[config.mk]
export PLATFORM = asap7
export DESIGN_NAME = program_loader
export DESIGN_NICKNAME = d
export VERILOG_FILES = /design/src/rtl/program_loader.sv
export SDC_FILE = /design/constraint.sdc
export NUM_CORES = 1
export LEC_CHECK = 0
export ABC_AREA = 1
export BUFFER_PORTS_ARGS = -buffer_cell BUFx4_ASAP7_75t_R
export CAP_MARGIN = 20
export CELL_PAD_IN_SITES_DETAIL_PLACEMENT = 2
export CELL_PAD_IN_SITES_GLOBAL_PLACEMENT = 2
export CORE_MARGIN = 3
export CORE_UTILIZATION = 38
export CORNER = TC
export DETAILED_ROUTE_END_ITERATION = 12
export MAX_ROUTING_LAYER = M5
export PLACE_DENSITY_LB_ADDON = 0.1
export SYNTH_ARGS = -nofsm -noshare
export SYNTH_HDL_FRONTEND = slang
export SYNTH_SLANG_ARGS = --single-unit
[constraint.sdc]
# times in ps, capacitances in fF
create_clock -name clock -period 855 [get_ports clock]
set_input_delay 42.75 -clock clock [delete_from_list [all_inputs] [get_ports clock]]
set_output_delay 42.75 -clock clock [all_outputs]
set_load 5 [all_outputs]
[src/rtl/program_loader.sv]
// Streams ASCII program text into program memory as 3-bit opcodes, then releases the core.
// Define BRACKET_CHECK_EN to add bracket-nesting validation (error codes 2 and 3).
module program_loader #(
  parameter int ADDR_WIDTH  = 16,
  parameter int DEPTH_WIDTH = 8
) (
  input  logic                  clock,
  input  logic                  reset_n,
  input  logic                  in_valid,
  output logic                  in_ready,
  input  logic [7:0]            in_data,
  input  logic                  in_last,
  output logic                  pmem_we,
  output logic [ADDR_WIDTH-1:0] pmem_addr,
  output logic [2:0]            pmem_data_write,
  output logic [ADDR_WIDTH-1:0] prog_len,
  output logic                  run,
  output logic                  error,
  output logic [1:0]            error_code
);

  // state | meaning
  // LOAD  | accepting source characters, writing opcodes
  // DONE  | program complete, core released via run
  // ERROR | load aborted, error_code holds the cause
  typedef enum logic [1:0] {
    LOAD  = 2'd0,
    DONE  = 2'd1,
    ERROR = 2'd2
  } state_t;

  localparam logic [1:0] ERR_NONE     = 2'd0;
  localparam logic [1:0] ERR_OVERFLOW = 2'd1;
  localparam logic [ADDR_WIDTH-1:0] CAPACITY = {ADDR_WIDTH{1'b1}};

  if (ADDR_WIDTH < 1 || DEPTH_WIDTH < 1) begin : g_param_check
    $error("program_loader: ADDR_WIDTH and DEPTH_WIDTH must be at least 1");
  end

  state_t                  state_q, state_d;
  logic                    we_q, we_d;
  logic [ADDR_WIDTH-1:0]   addr_q, addr_d;
  logic [2:0]              data_q, data_d;
  logic [ADDR_WIDTH-1:0]   len_q, len_d;
  logic [1:0]              code_q, code_d;
  logic                    accept;
  logic                    known;
  logic [2:0]              opcode;

`ifdef BRACKET_CHECK_EN
  localparam logic [1:0] ERR_UNMATCHED = 2'd2;
  localparam logic [1:0] ERR_NESTING   = 2'd3;
  localparam logic [2:0] OP_OPEN       = 3'd4;
  localparam logic [2:0] OP_CLOSE      = 3'd5;
  localparam logic [DEPTH_WIDTH-1:0] DEPTH_MAX = {DEPTH_WIDTH{1'b1}};

  logic [DEPTH_WIDTH-1:0]  depth_q, depth_d, depth_next;
  logic                    is_open, is_close;

  assign is_open  = known && (opcode == OP_OPEN);
  assign is_close = known && (opcode == OP_CLOSE);

  always_comb begin
    depth_next = depth_q;
    if (is_open)
      depth_next = depth_q + 1'b1;
    else if (is_close)
      depth_next = depth_q - 1'b1;
  end
`endif

  assign accept = in_valid && in_ready;

  always_comb begin
    known  = 1'b1;
    opcode = 3'd0;
    case (in_data)
      8'h2B:   opcode = 3'd0;
      8'h2D:   opcode = 3'd1;
      8'h3E:   opcode = 3'd2;
      8'h3C:   opcode = 3'd3;
      8'h5B:   opcode = 3'd4;
      8'h5D:   opcode = 3'd5;
      8'h2E:   opcode = 3'd6;
      8'h2C:   opcode = 3'd7;
      default: known  = 1'b0;
    endcase
  end

  // Errors are checked before any write so the offending character never lands in memory.
  always_comb begin
    state_d = state_q;
    we_d    = 1'b0;
    addr_d  = addr_q;
    data_d  = data_q;
    len_d   = len_q;
    code_d  = code_q;
`ifdef BRACKET_CHECK_EN
    depth_d = depth_q;
`endif
    unique case (state_q)
      LOAD: begin
        if (accept) begin
          if (known && (len_q == CAPACITY)) begin
            state_d = ERROR;
            code_d  = ERR_OVERFLOW;
          end
`ifdef BRACKET_CHECK_EN
          else if (is_close && (depth_q == '0)) begin
            state_d = ERROR;
            code_d  = ERR_UNMATCHED;
          end
          else if (is_open && (depth_q == DEPTH_MAX)) begin
            state_d = ERROR;
            code_d  = ERR_NESTING;
          end
          else if (in_last && (depth_next != '0)) begin
            state_d = ERROR;
            code_d  = ERR_NESTING;
          end
`endif
          else begin
            if (known) begin
              we_d   = 1'b1;
              addr_d = len_q;
              data_d = opcode;
              len_d  = len_q + 1'b1;
`ifdef BRACKET_CHECK_EN
              depth_d = depth_next;
`endif
            end
            if (in_last)
              state_d = DONE;
          end
        end
      end
      DONE:    state_d = DONE;
      ERROR:   state_d = ERROR;
      default: state_d = LOAD;
    endcase
  end

  always_ff @(posedge clock) begin
    if (!reset_n) begin
      state_q <= LOAD;
      we_q    <= 1'b0;
      addr_q  <= '0;
      data_q  <= 3'd0;
      len_q   <= '0;
      code_q  <= ERR_NONE;
`ifdef BRACKET_CHECK_EN
      depth_q <= '0;
`endif
    end else begin
      state_q <= state_d;
      we_q    <= we_d;
      addr_q  <= addr_d;
      data_q  <= data_d;
      len_q   <= len_d;
      code_q  <= code_d;
`ifdef BRACKET_CHECK_EN
      depth_q <= depth_d;
`endif
    end
  end

  // Gating with reset_n drops a write that was registered just before reset asserted.
  assign pmem_we         = we_q && reset_n;
  assign pmem_addr       = addr_q;
  assign pmem_data_write = data_q;
  assign prog_len        = len_q;
  assign in_ready        = (state_q == LOAD);
  assign run             = (state_q == DONE);
  assign error           = (state_q == ERROR);
  assign error_code      = code_q;

endmodule
[asap7_excerpts/config.mk]
# From asap7/config.mk (excerpt)
# A value set with ?= is a default, which the design's own settings replace.
export DONT_USE_CELLS          = *x1p*_ASAP7* *xp*_ASAP7*
export DONT_USE_CELLS          += SDF* ICG*
export MIN_ROUTING_LAYER       ?= M2
export MIN_CLK_ROUTING_LAYER   ?= M4
export MAX_ROUTING_LAYER       ?= M7
[asap7_excerpts/tech.lef]
# From asap7/lef/asap7_tech_1x_201209.lef (excerpt)
LAYER M2
  TYPE ROUTING ;
  DIRECTION HORIZONTAL ;
  WIDTH 0.018 ;
  PITCH 0.045 0.036 ;
END M2
LAYER M3
  TYPE ROUTING ;
  DIRECTION VERTICAL ;
  PITCH 0.036 ;
  WIDTH 0.018 ;
END M3
LAYER M4
  TYPE ROUTING ;
  DIRECTION HORIZONTAL ;
  PITCH 0.048 ;
  WIDTH 0.024 ;
END M4
LAYER M5
  TYPE ROUTING ;
  DIRECTION VERTICAL ;
  PITCH 0.048 ;
  WIDTH 0.024 ;
END M5
LAYER M6
  TYPE ROUTING ;
  DIRECTION HORIZONTAL ;
  PITCH 0.064 ;
  WIDTH 0.032 ;
END M6
LAYER M7
  TYPE ROUTING ;
  DIRECTION VERTICAL ;
  PITCH 0.064 ;
  WIDTH 0.032 ;
  TYPE ROUTING ;
  DIRECTION VERTICAL ;
END M7
# From asap7/lef/asap7sc7p5t_28_R_1x_220121a.lef (excerpt)
SITE asap7sc7p5t
  CLASS CORE ;
  SIZE 0.054 BY 0.270 ;
END asap7sc7p5t
[asap7_excerpts/setRC.tcl]
# From asap7/setRC.tcl (excerpt)
# Resistance in kohm and capacitance in fF, per um of wire. Final timing uses extracted values instead.
set_layer_rc -layer M2 -resistance 4.62311E-02 -capacitance 1.84542E-01
set_layer_rc -layer M3 -resistance 3.63251E-02 -capacitance 1.53955E-01
set_layer_rc -layer M4 -resistance 2.03083E-02 -capacitance 1.89434E-01
set_layer_rc -layer M5 -resistance 1.93005E-02 -capacitance 1.71593E-01
set_layer_rc -layer M6 -resistance 1.18619E-02 -capacitance 1.76146E-01
set_layer_rc -layer M7 -resistance 1.25311E-02 -capacitance 1.47030E-01
set_wire_rc -signal -resistance 3.23151E-02 -capacitance 1.73323E-01
set_wire_rc -clock -resistance 5.13971E-02 -capacitance 1.44549E-01
[asap7_excerpts/cells.lib]
/* Parts of the Liberty data used for synthesis and timing (excerpt, values as in the source). It
   holds, for a selection of cell families, the type with the most total area after synthesis (run
   1). Some cells of the worst setup path after layout (run 1) are included. Delay tables are given
   for some arcs of that path, cut to the rows and columns near its slews and loads. Where several
   tables fit an arc's edges, the slowest sets its delay; tables that set no delay on this path are
   left out. Units and nominal conditions, the same in each file, are given once. Everything else is
   left out. */
/* asap7/lib/NLDM/asap7sc7p5t_AO_RVT_TT_nldm_211120.lib.gz */
library (asap7sc7p5t_AO_RVT_TT_nldm_211120) {
  delay_model : table_lookup;
  capacitive_load_unit (1,ff);
  leakage_power_unit : "1pW";
  time_unit : "1ps";
  voltage_unit : "1V";
  nom_temperature : 25;
  nom_voltage : 0.7;
  operating_conditions (PVT_0P7V_25C) {
    process : 1;
    temperature : 25;
    voltage : 0.7;
  }
  lu_table_template (delay_template_7x7_x1) {
    variable_1 : input_net_transition;
    variable_2 : total_output_net_capacitance;
  }
  cell (AOI21x1_ASAP7_75t_R) {
    area : 0.11664;
    pin (Y) {
      direction : output;
      function : "(!A1 * !B) + (!A2 * !B)";
      timing () {
        related_pin : "B";
        timing_sense : negative_unate;
        timing_type : combinational;
        when : "(A1 * !A2)";
        cell_fall (delay_template_7x7_x1) {
          index_1 ("20, 40");
          index_2 ("5.76, 11.52, 23.04");
          values ( \
            "24.5138, 38.6495, 66.651", \
            "31.7754, 45.9512, 73.7929" \
          );
        }
      }
    }
    pin (A1) {
      direction : input;
      capacitance : 1.11252;
    }
    pin (A2) {
      direction : input;
      capacitance : 0.963289;
    }
    pin (B) {
      direction : input;
      capacitance : 1.13437;
    }
  }
}
/* asap7/lib/NLDM/asap7sc7p5t_INVBUF_RVT_TT_nldm_220122.lib.gz */
library (asap7sc7p5t_INVBUF_RVT_TT_nldm_211120) {
  lu_table_template (delay_template_7x7_x1) {
    variable_1 : input_net_transition;
    variable_2 : total_output_net_capacitance;
  }
  cell (BUFx10_ASAP7_75t_R) {
    area : 0.20412;
    pin (Y) {
      direction : output;
      function : "A";
      timing () {
        related_pin : "A";
        timing_sense : positive_unate;
        timing_type : combinational;
        cell_fall (delay_template_7x7_x1) {
          index_1 ("40, 80");
          index_2 ("11.52, 23.04, 46.08");
          values ( \
            "37.1681, 42.0433, 50.4936", \
            "48.0645, 53.2207, 61.8474" \
          );
        }
      }
    }
    pin (A) {
      direction : input;
      capacitance : 1.20694;
    }
  }
}
/* asap7/lib/NLDM/asap7sc7p5t_OA_RVT_TT_nldm_211120.lib.gz */
library (asap7sc7p5t_OA_RVT_TT_nldm_211120) {
  cell (OAI21x1_ASAP7_75t_R) {
    area : 0.11664;
    leakage_power () {
      value : 140.085;
    }
    pin (Y) {
      direction : output;
      function : "(!A1 * !A2) + (!B)";
    }
    pin (A1) {
      direction : input;
      capacitance : 1.1124;
    }
    pin (A2) {
      direction : input;
      capacitance : 0.952497;
    }
    pin (B) {
      direction : input;
      capacitance : 1.25069;
    }
  }
}
/* asap7/lib/NLDM/asap7sc7p5t_SEQ_RVT_TT_nldm_220123.lib */
library (asap7sc7p5t_SEQ_RVT_TT_nldm_220123) {
  lu_table_template (delay_template_7x7) {
    variable_1 : input_net_transition;
    variable_2 : total_output_net_capacitance;
  }
  cell (DFFHQNx1_ASAP7_75t_R) {
    area : 0.2916;
    leakage_power () {
      value : 229.737;
    }
    pin (QN) {
      direction : output;
      function : "IQN";
      timing () {
        related_pin : "CLK";
        timing_sense : non_unate;
        timing_type : rising_edge;
        cell_rise (delay_template_7x7) {
          index_1 ("20, 40");
          index_2 ("2.88, 5.76, 11.52");
          values ( \
            "64.6866, 77.9935, 101.628", \
            "70.0953, 83.3979, 107.046" \
          );
        }
      }
    }
    pin (CLK) {
      direction : input;
      capacitance : 0.474736;
    }
    pin (D) {
      direction : input;
      capacitance : 0.558822;
    }
    ff (IQN,IQNN) {
      clocked_on : "CLK";
      next_state : "!D";
    }
  }
}
/* asap7/lib/NLDM/asap7sc7p5t_SIMPLE_RVT_TT_nldm_211120.lib.gz */
library (asap7sc7p5t_SIMPLE_RVT_TT_nldm_211120) {
  lu_table_template (delay_template_7x7_x1) {
    variable_1 : input_net_transition;
    variable_2 : total_output_net_capacitance;
  }
  cell (NAND2x1_ASAP7_75t_R) {
    area : 0.08748;
    leakage_power () {
      value : 91.2355;
    }
    pin (Y) {
      direction : output;
      function : "(!A) + (!B)";
    }
    pin (A) {
      direction : input;
      capacitance : 0.990183;
    }
    pin (B) {
      direction : input;
      capacitance : 0.990331;
    }
  }
  cell (NAND3x2_ASAP7_75t_R) {
    area : 0.2916;
    pin (Y) {
      direction : output;
      function : "(!A) + (!B) + (!C)";
      timing () {
        related_pin : "A";
        timing_sense : negative_unate;
        timing_type : combinational;
        cell_rise (delay_template_7x7_x1) {
          index_1 ("10, 20, 40");
          index_2 ("2.88, 5.76, 11.52");
          values ( \
            "14.8976, 20.9829, 32.7412", \
            "18.3944, 24.4955, 36.3726", \
            "24.3837, 31.6093, 43.3951" \
          );
        }
      }
    }
    pin (A) {
      direction : input;
      capacitance : 2.64384;
    }
    pin (B) {
      direction : input;
      capacitance : 2.58437;
    }
    pin (C) {
      direction : input;
      capacitance : 2.38467;
    }
  }
  cell (NOR2x1_ASAP7_75t_R) {
    area : 0.08748;
    leakage_power () {
      value : 82.0628;
    }
    pin (Y) {
      direction : output;
      function : "(!A * !B)";
    }
    pin (A) {
      direction : input;
      capacitance : 1.00136;
    }
    pin (B) {
      direction : input;
      capacitance : 1.01718;
    }
  }
  cell (NOR2x2_ASAP7_75t_R) {
    area : 0.1458;
    pin (Y) {
      direction : output;
      function : "(!A * !B)";
      timing () {
        related_pin : "A";
        timing_sense : negative_unate;
        timing_type : combinational;
        cell_fall (delay_template_7x7_x1) {
          index_1 ("20, 40, 80");
          index_2 ("5.76, 11.52");
          values ( \
            "21.2654, 30.7164", \
            "27.9938, 37.7915", \
            "37.7358, 50.7992" \
          );
        }
      }
      timing () {
        related_pin : "B";
        timing_sense : negative_unate;
        timing_type : combinational;
        cell_rise (delay_template_7x7_x1) {
          index_1 ("10, 20, 40, 80");
          index_2 ("5.76, 11.52, 23.04");
          values ( \
            "18.6496, 29.9308, 52.5435", \
            "21.7877, 33.1574, 55.6265", \
            "27.949, 39.6375, 62.1807", \
            "36.6688, 52.0416, 75.9927" \
          );
        }
      }
    }
    pin (A) {
      direction : input;
      capacitance : 1.93079;
    }
    pin (B) {
      direction : input;
      capacitance : 2.05083;
    }
  }
}
**Cells and area after synthesis (run 1), for the excerpt's cell types**

Instances and area:

| cell | count | area (µm²) |
|---|---|---|
| DFFHQNx1 | 39 | 11.372 |
| OAI21x1 | 38 | 4.432 |
| NAND2x1 | 46 | 4.024 |
| NOR2x1 | 44 | 3.849 |
| AOI21x1 | 26 | 3.033 |
| NOR2x2 | 5 | 0.729 |
| NAND3x2 | 1 | 0.292 |
| other types (15) | 118 | 9.317 |
| all cells | 317 | 37.048 |

**Worst setup path after layout (run 1), arc by arc**

Extracted parasitics: loads include the wires, and delays are computed at the effective capacitance, not at the whole load.

- Kind: register to register
- Clock arrival at the launching flip-flop: 53.2 ps

Arc by arc:

| cell | pins | transitions | wire delay to the input (ps) | input slew (ps) | fanout | load capacitance (fF) | cell delay (ps) |
|---|---|---|---|---|---|---|---|
| DFFHQNx1 | CLK to QN | rise to rise | 0.0 | 36.8 | 5 | 5.26 | 80.0 |
| NOR2x2 | A to Y | rise to fall | 0.3 | 58.5 | 4 | 5.84 | 32.5 |
| NAND3x2 | A to Y | fall to rise | 0.5 | 35.4 | 6 | 8.44 | 35.1 |
| NOR2x2 | B to Y | rise to fall | 1.0 | 52.8 | 3 | 4.38 | 25.5 |
| NAND2x2 | B to Y | fall to rise | 0.2 | 28.6 | 3 | 3.65 | 21.0 |
| AOI21x1 | B to Y | rise to fall | 0.3 | 24.9 | 6 | 7.48 | 29.7 |
| BUFx10 | A to Y | fall to fall | 1.2 | 55.2 | 12 | 15.05 | 41.9 |
| NOR2x2 | B to Y | fall to rise | 2.9 | 22.3 | 19 | 22.18 | 53.7 |
| NAND2x1 | B to Y | rise to fall | 3.3 | 111.3 | 1 | 1.20 | 21.4 |
| AOI21x1 | A2 to Y | fall to rise | 0.1 | 28.3 | 1 | 0.60 | 15.0 |

- Data arrival time: 418.9 ps
- Required time: 894.7 ps
- Slack: 475.8 ps

==> results.sh, run 1 <==
export IMPL_drt_iter0_drc=13
export IMPL_async_flop_share_pct=0
export IMPL_overflow=0
export IMPL_synth_area_um2=37.0
export IMPL_max_vdd_ir_drop_mv=0.867
export IMPL_synth_commonest_cells="INVx1, NAND2x1, NOR2x1"
export IMPL_ys_seq_elements=39
export IMPL_dieHeight_um=15.9
export IMPL_fin_setup_tns_ps=0
export IMPL_ios=53
export IMPL_clock_latency_ps=55
export IMPL_cts_tree="done"
export IMPL_fin_crit_sh_pct=44.3
export IMPL_drt_vias_per_instance=5.79
export IMPL_avgSynthCellArea_um2=0.117
export IMPL_drt_first_pass_iters=2
export IMPL_place_congestion=0.566
export IMPL_rsz0062_at_grt="false"
export IMPL_critPathTopFamily="simple AND/OR/NAND/NOR gates"
export IMPL_drive_gt1_share_pct=27.7
export IMPL_hpwl_um=729
export IMPL_antenna_cells=0
export IMPL_worstPathRequired_ps=895
export IMPL_grt_max_degree=29
export IMPL_clk_pin_slew_ps=39
export IMPL_portBuffers=51
export IMPL_dieWidth_um=15.9
export IMPL_syn_nets=329
export IMPL_max_freq_ghz=2.64
export IMPL_crit_chain="NOR2x2 > NAND3x2 > NOR2x2 > NAND2x2 > AOI21x1 > BUFx10 > NOR2x2 > NAND2x1 > AOI21x1"
export IMPL_critical_path_class="register to register"
export IMPL_synth_cell_types=22
export IMPL_gr_usage_all_layers_pct=5.61
export IMPL_cts_made_buffers=5
export IMPL_wl_m4_um=64
export IMPL_finalNonFillerCells=438
export IMPL_setup_viol=0
export IMPL_route_layer_m2_wl_um=349
export IMPL_die_area_um2=252
export IMPL_synth_largest_area_cell="DFFHQNx1"
export IMPL_critPathMaxFanout=19
export IMPL_slew_viol_final=0
export IMPL_clock_sinks=39
export IMPL_ant_nets=0
export IMPL_wl_m3_um=443
export IMPL_initial_core_util_pct=39.9
export IMPL_synth_top_area_share_pct=30.7
export IMPL_htreeDepth=2
export IMPL_worst_path_buf_inv=1
export IMPL_worst_path_max_delay_cell="DFFHQNx1"
export IMPL_highest_layer="M5"
export IMPL_power_density_nw_per_um2=2210
export IMPL_cts_hold_buf=0
export IMPL_worstSetupEndpointType="register"
export IMPL_core_area_um2=92.9
export IMPL_tightest_slew_ps=231
export IMPL_post_cts_setup_buffer_count=0
export IMPL_min_path_type="input port to register"
export IMPL_cts_root_buf="BUFx2"
export IMPL_critPathLaunchType="register"
export IMPL_finalCriticalPeriod_ps=379
export IMPL_yosysMostFrequentCell="INVx1"
export IMPL_synth_ff_type="DFFHQNx1"
export IMPL_wl_per_cell_um=2.00
export IMPL_maxCapViolCount=0
export IMPL_drcViolationCount=0
export IMPL_routed_wl_um=878
export IMPL_finalNetCount=379
export IMPL_synthCells=317
export IMPL_p_leak_nw=42.7
export IMPL_dp_cells=430
export IMPL_relSlewSlack_pct=27.7
export IMPL_rows=35
export IMPL_vias=2536
export IMPL_cts_path_max_buffers=2
export IMPL_grt_pass1_wl_mm=1.39
export IMPL_slowest_delay_ps=80
export IMPL_cpMostUsedCell="NOR2x2"
export IMPL_fin_skew_ps=5.13
export IMPL_seq_area_um2=11.4
export IMPL_ys_seq_area_share_pct=30.7
export IMPL_synthToLayoutAreaGrowth_pct=20.1
export IMPL_cts_resized=0
export IMPL_synth_area_leaders="DFFHQNx1, OAI21x1, NAND2x1"
export IMPL_hold_viol_final=0
export IMPL_nFillCells=659
export IMPL_multi_input_area_um2=22.3
export IMPL_worstPathArrival_ps=419
export IMPL_status="finished clean"
export IMPL_first_global_vias=2630
export IMPL_yosysWarnings=1
where the power goes:
part / switching [mW] / internal [mW]
sequential: 0.000334 / 0.0541
combinational: 0.00700 / 0.00440
clock: 0.0189 / 0.0135
layout make-up:
cell class / instances / share of cell area, %
Multi-Input combinational cell: 211 / 50.0
Clock buffer: 7 / 1.54
Tap cell: 70 / 4.59
Clock inverter: 1 / 0.164
Timing Repair Buffer: 54 / 12.5
Sequential cell: 39 / 25.5
Tie cell: 1 / 0.0983
Inverter: 55 / 5.47
stage by stage:
| stage | power (mW) | hold WS (ps) | cell area [um2] | util [%] | worst slack, ps |
|---|---|---|---|---|---|
| 4_1_cts | 0.0987 | 24.1 | 44.5 | 47.9 | 476 |
| 5_1_grt | 0.100 | 21.9 | 44.5 | 47.9 | 459 |
| 3_5_place_dp | 0.0686 | 57.4 | 43.8 | 47.1 | 466 |
| 6_report | 0.0982 | 23.7 | 44.5 | 47.9 | 476 |
| 2_1_floorplan | 0.0652 | 54.7 | 37.0 | - | 528 |
| 3_3_place_gp | 0.0684 | 57.2 | 43.6 | 46.9 | 444 |
worst register-to-register path: stages, from the launching register on:
cell      delay [ps]
DFFHQNx1          80
NOR2x2            33
NAND3x2           36
NOR2x2            27
NAND2x2           21
AOI21x1           30
BUFx10            43
NOR2x2            57
NAND2x1           25
AOI21x1           15
flip-flops by register name (all words and copies together) (netlist names):
name / count
state_q: 2
pmem_data_write: 3
error_code: 1
we_q: 1
pmem_addr: 16
prog_len: 16
logic make-up (layout without fill, tap and decap cells):
logic type / count (synthesis) / count (layout) / share of synthesized area, %
buffers and inverters: 66 / 117 / 9.05
AO/OA/AOI/OAI: 71 / 71 / 21.8
XOR/XNOR: 11 / 11 / 4.76
flip-flops: 39 / 39 / 30.7
AND/OR/NAND/NOR: 129 / 129 / 33.5
other: 1 / 1 / 0.118
layer usage:
| metal | vias to the layer above | track usage, % |
|---|---|---|
| M7 | - | - |
| M6 | 0 | - |
| M5 | 0 | 0.734 |
| M4 | 34 | 1.89 |
| M3 | 85 | 9.20 |
| M2 | 1351 | 8.94 |
| M1 | 1066 | - |
final timing paths:
check / from / end / slack (ps) / cells after the start
setup / recovery: prog_len[0]$_SDFFE_PN0P_ / prog_len[12]$_SDFFE_PN0P_ / 476 / 9
hold / removal: reset_n / pmem_data_write[2]$_SDFFE_PN0P_ / 24 / 3
setup reg to reg: prog_len[0]$_SDFFE_PN0P_ / prog_len[12]$_SDFFE_PN0P_ / 476 / 9
hold reg to reg: prog_len[15]$_SDFFE_PN0P_ / prog_len[15]$_SDFFE_PN0P_ / 56 / 1
cell usage in the layout, fill, tap and decap left out, types with 2 or more instances in the layout:
master,n
BUFx2,5
INVx1,53
NAND2x1,46
AOI21x1,26
AO21x1,6
NAND3x1,5
INVx2,2
AND3x1,3
OAI21x1,38
NOR2x2,5
AND2x2,19
DFFHQNx1,39
NOR2x1,44
NOR3x1,3
BUFx10,2
BUFx4,51
XOR2x2,11
BUFx3,2
OR3x1,2
Note: power is estimated with default switching activity, not from simulation.
==> run 2, diff against run 1 <==
CORE_UTILIZATION = 32   (was 38)
clock period = 320 ps   (was 855 ps; I/O delays follow)
==> run 2 against run 1 <==
Routed wire length grew 4.1%. Maximum frequency grew 26%. Critical path type unchanged. Critical path depth shrank 1. Global-route usage shrank 0.39 points. Total power grew to 2.7 times the previous value. Clock power grew to 2.8 times the previous value.
==> results.sh, run 2 (synthesis results as in run 1) <==
export IMPL_finalNetCount=386
export IMPL_ios=53
export IMPL_tightest_slew_ps=159
export IMPL_ant_nets=0
export IMPL_cts_resized=0
export IMPL_slowest_delay_ps=76
export IMPL_cts_path_max_buffers=2
export IMPL_overflow=0
export IMPL_final_cell_mix="BUFx4, INVx1, NAND2x1"
export IMPL_rsz0062_at_grt="false"
export IMPL_first_global_vias=2702
export IMPL_seq_area_um2=11.4
export IMPL_r2r_end="prog_len[9]$_SDFFE_PN0P_"
export IMPL_cts_tree="done"
export IMPL_hold_ws_ps=2.00
export IMPL_drt_vias_per_instance=5.64
export IMPL_worst_path_max_delay_cell="DFFHQNx1"
export IMPL_pwr_share_comb_pct=11.6
export IMPL_critPathMaxFanout=19
export IMPL_switchingPower_mw=0.0686
export IMPL_p_sw_share_pct=25.5
export IMPL_reg2reg_from="prog_len[0]$_SDFFE_PN0P_"
export IMPL_fin_skew_ps=3.53
export IMPL_grt_max_degree=20
export IMPL_seqPwrFrac_pct=54.3
export IMPL_place_congestion=0.559
export IMPL_hold_viol_final=0
export IMPL_finalCriticalPeriod_ps=301
export IMPL_critPathLaunchType="register"
export IMPL_min_from="reset_n"
export IMPL_fin_setup_tns_ps=0
export IMPL_clk_pin_slew_ps=23
export IMPL_worstSetupEndpointType="register"
export IMPL_hold_depth=3
export IMPL_worstPathArrival_ps=344
export IMPL_post_cts_setup_buffer_count=0
export IMPL_max_freq_ghz=3.32
export IMPL_clock_sinks=39
export IMPL_crit_chain="NOR2x2 > NAND3x2 > NOR2x2 > NAND2x2 > AOI21x1 > NOR2x2 > NAND2x1 > AOI21x1"
export IMPL_routed_wl_um=914
export IMPL_relSlewSlack_pct=50.3
export IMPL_worstSetupPathDepth=8
export IMPL_vias=2542
export IMPL_cpMostUsedCell="NOR2x2"
export IMPL_p_leak_nw=43.6
export IMPL_cts_root_buf="BUFx4"
export IMPL_core_area_um2=110
export IMPL_synthToLayoutAreaGrowth_pct=22.1
export IMPL_initial_core_util_pct=33.8
export IMPL_die_area_um2=281
export IMPL_nFillCells=717
export IMPL_maxCapViolCount=0
export IMPL_hold_end="pmem_data_write[2]$_SDFFE_PN0P_"
export IMPL_antenna_cells=0
export IMPL_rr_worst_depth=8
export IMPL_dieWidth_um=16.8
export IMPL_setup_viol=0
export IMPL_worstPathRequired_ps=362
export IMPL_hpwl_um=757
export IMPL_htreeDepth=2
export IMPL_worst_path_buf_inv=0
export IMPL_reg2reg_setup_slack_ps=19
export IMPL_critical_path_class="register to register"
export IMPL_p_int_mw=0.200
export IMPL_cts_made_buffers=5
export IMPL_fin_crit_sh_pct=94.1
export IMPL_drt_first_pass_iters=3
export IMPL_p_clk_share_pct=34.1
export IMPL_status="finished clean"
export IMPL_power_density_nw_per_um2=5940
export IMPL_min_path_type="input port to register"
export IMPL_drive_gt1_share_pct=29.1
export IMPL_max_vdd_ir_drop_mv=2.29
export IMPL_grt_pass1_wl_mm=1.44
export IMPL_slew_viol_final=0
export IMPL_drcViolationCount=0
export IMPL_rows=38
export IMPL_cts_hold_buf=0
export IMPL_portBuffers=51
export IMPL_critPathTopFamily="simple AND/OR/NAND/NOR gates"
export IMPL_p_total_mw=0.269
export IMPL_dieHeight_um=16.8
export IMPL_multi_input_area_um2=22.3
export IMPL_final_common_cell="BUFx4"
export IMPL_clock_latency_ps=57
export IMPL_drt_iter0_drc=69
export IMPL_wl_per_cell_um=2.03
export IMPL_gr_usage_all_layers_pct=5.22
-- run 2: changes by cell type in the layout (fill, tap and decap cells not counted) --
| cell | before | now |
|---|---|---|
| BUFx4f | 1 | 2 |
| BUFx2 | 5 | 1 |
| BUFx4 | 51 | 56 |
| BUFx3 | 2 | 10 |
| INVx3 | 1 | 0 |
| BUFx10 | 2 | 0 |
-- run 2: worst max path at each step --
stage                                        start                          to  slack (ps)
after global placement    prog_len[0]$_SDFFE_PN0P_   pmem_addr[8]$_SDFFE_PN0P_          24
after CTS                 prog_len[0]$_SDFFE_PN0P_    prog_len[9]$_SDFFE_PN0P_          19
after global routing      prog_len[0]$_SDFFE_PN0P_    prog_len[6]$_SDFFE_PN0P_           4
after floorplan           prog_len[0]$_SDFFE_PN0P_   pmem_addr[8]$_SDFFE_PN0P_          -4
after detailed placement  prog_len[0]$_SDFFE_PN0P_  pmem_addr[12]$_SDFFE_PN0P_          20
final                     prog_len[0]$_SDFFE_PN0P_    prog_len[9]$_SDFFE_PN0P_          19
-- run 2: tightest hold or removal path, delay by kind of cell --
| family | cells | cell delay, ps |
|---|---|---|
| buffers and inverters | 1 | 35 |
| AO/OA/AOI/OAI | 1 | 12 |
| AND/OR/NAND/NOR | 1 | 9 |
-- run 2: layer usage --
metal | wire [um] | vias to the layer above | global-route usage [%]
M6 | 0 | 0 | -
M3 | 451 | 81 | 8.56
M5 | 29 | 0 | 0.966
M1 | - | 1080 | -
M4 | 75 | 35 | 1.99
M2 | 357 | 1346 | 7.87
M7 | 0 | - | -
-- run 2: power by group through the flow --
stage | clock network (mW) | registers (mW) | logic [mW]
floorplan | 0 | 0.152 | 0.0223
finish | 0.0916 | 0.146 | 0.0313
CTS | 0.0933 | 0.146 | 0.0319
detailed placement | 0 | 0.152 | 0.0318
global route | 0.0975 | 0.146 | 0.0331
global placement | 0 | 0.152 | 0.0316
-- run 2: stage by stage --
step                      setup WS (ps)  area [um2]  cells  utilization [%]
after floorplan                   -4.02        37.0    317                -
after global placement             24.0        44.4    443             40.5
after detailed placement           19.7        44.4    443             40.5
after CTS                          18.7        45.2    451             41.2
after global routing               4.28        45.2    451             41.2
final                              18.8        45.2    451             41.2
-- run 2: area by class of cell --
class | count | share of cell area [%]
multi-input cells | 211 | 49.2
repair buffers | 61 | 13.4
flip-flops and latches | 39 | 25.1
clock buffers | 8 | 1.80
well taps | 76 | 4.90
tie cells | 1 | 0.0967
inverters | 55 | 5.38
==> run 3, diff against run 2 <==
PLACE_DENSITY_LB_ADDON = 0.2   (was 0.1)
SKIP_CTS_REPAIR_TIMING = 1   (was not set)
==> run 3 against run 2 <==
Global-route usage fell by 0.28 points. Critical path depth did not move. Routed wire length fell by 3.2%. Largest cell class unchanged. Die area did not move. Clock skew fell by 0.062 ps. Total power rose by 2.7%.
==> results.sh, run 3 (synthesis results as in run 1) <==
export IMPL_dp_cells=441
export IMPL_rows=38
export IMPL_hold_viol_final=0
export IMPL_clk_pin_slew_ps=24
export IMPL_core_area_um2=110
export IMPL_multi_input_area_um2=22.3
export IMPL_fin_skew_ps=3.46
export IMPL_fin_ws_ps=21.1
export IMPL_seq_area_um2=11.4
export IMPL_max_vdd_ir_drop_mv=2.58
export IMPL_overflow=0
export IMPL_p_leak_nw=43.4
export IMPL_maxCapViolCount=0
export IMPL_final_cell_mix="BUFx4, INVx1, NAND2x1"
export IMPL_setup_viol=0
export IMPL_crit_chain="NOR2x2 > NAND3x2 > NOR2x2 > NAND2x2 > AOI21x1 > NOR2x2 > NAND2x1 > AOI21x1"
export IMPL_final_common_cell="BUFx4"
export IMPL_hpwl_um=736
export IMPL_dieWidth_um=16.8
export IMPL_power_density_nw_per_um2=6110
export IMPL_ant_nets=0
export IMPL_cts_tree="done"
export IMPL_worstSetupEndpointType="register"
export IMPL_cts_made_buffers=5
export IMPL_worst_path_max_delay_cell="DFFHQNx1"
export IMPL_clock_sinks=39
export IMPL_placed_cell_area_um2=44.3
export IMPL_vias=2564
export IMPL_hold_ws_ps=1.56
export IMPL_htreeDepth=2
export IMPL_slew_viol_final=0
export IMPL_drcViolationCount=0
export IMPL_nFillCells=727
export IMPL_finalNetCount=384
export IMPL_first_global_vias=2609
export IMPL_cts_root_buf="BUFx4"
export IMPL_cts_path_max_buffers=2
export IMPL_drt_vias_per_instance=5.71
export IMPL_status="finished clean"
export IMPL_routed_wl_um=885
export IMPL_initial_core_util_pct=33.8
export IMPL_critPathMaxFanout=19
export IMPL_fin_area_um2=45.2
export IMPL_max_freq_ghz=3.35
export IMPL_portBuffers=51
export IMPL_die_area_um2=281
export IMPL_critical_path_class="register to register"
export IMPL_dp_slack_ps=19.3
export IMPL_drt_iter0_drc=60
export IMPL_rsz0062_at_grt="false"
export IMPL_relSlewSlack_pct=65.9
export IMPL_worstPathRequired_ps=363
export IMPL_slowest_delay_ps=77
export IMPL_ios=53
export IMPL_critPathLaunchType="register"
export IMPL_finalNonFillerCells=449
export IMPL_place_congestion=0.564
export IMPL_synthToLayoutAreaGrowth_pct=21.9
export IMPL_dieHeight_um=16.8
export IMPL_fin_crit_sh_pct=93.4
export IMPL_drive_gt1_share_pct=28.7
export IMPL_drt_first_pass_iters=3
export IMPL_grt_pass1_wl_mm=1.38
export IMPL_antenna_cells=0
export IMPL_gr_usage_all_layers_pct=4.94
export IMPL_finalCriticalPeriod_ps=299
export IMPL_clock_latency_ps=56
export IMPL_worstPathArrival_ps=342
export IMPL_tightest_slew_ps=109
export IMPL_wl_per_cell_um=1.97
export IMPL_grt_max_degree=21
export IMPL_min_path_type="input port to register"
export IMPL_fin_setup_tns_ps=0
export IMPL_cpMostUsedCell="NOR2x2"
run 3: final cells by class:
class                           count  area share [%]
Clock inverter                      1           0.161
Inverter                           55            5.39
Timing Repair Buffer               59            13.1
Sequential cell                    39            25.2
Tie cell                            1          0.0969
Tap cell                           76            4.91
Clock buffer                        7            1.84
Multi-Input combinational cell    211            49.3
run 3: worst max-delay path, delay by kind of cell, from the launching register on:
kind,cells,cell delay (ps)
AOI/OAI and AO/OA,2,33
DFF,1,77
and+or+nand+nor,6,171
run 3: final timing paths:
kind / end / cells past startpoint / slack, ps / from
setup reg to reg: prog_len[11]$_SDFFE_PN0P_ / 8 / 21 / prog_len[0]$_SDFFE_PN0P_
setup / recovery: prog_len[11]$_SDFFE_PN0P_ / 8 / 21 / prog_len[0]$_SDFFE_PN0P_
hold / removal: pmem_data_write[0]$_SDFFE_PN0P_ / 3 / 2 / reset_n
hold reg to reg: prog_len[15]$_SDFFE_PN0P_ / 1 / 57 / prog_len[15]$_SDFFE_PN0P_
run 3: metrics by stage:
stage / power, mW / util (%)
floorplan: 0.174 / -
global placement: 0.183 / 40.3
detailed placement: 0.184 / 40.3
CTS: 0.279 / 41.2
global route: 0.284 / 41.2
finish: 0.276 / 41.2
run 3: where the power goes:
| part | internal (mW) | total, mW | leakage, nW | switching, mW |
|---|---|---|---|---|
| sequential | 0.145 | 0.146 | 8.54 | 0.000920 |
| combinational | 0.0121 | 0.0309 | 33.8 | 0.0188 |
| clock | 0.0484 | 0.0992 | 1.12 | 0.0509 |
run 3: layer usage:
layer  GRT usage, %  share of wire [%]  wire (um)  vias up
M1                -                  -          -     1076
M2             7.81                 42        370     1378
M3             7.74                 47        415       81
M4             2.00                8.1         72       29
M5            0.854                3.1         27        0
M6                -                  0          0        0
M7                -                  0          0        -
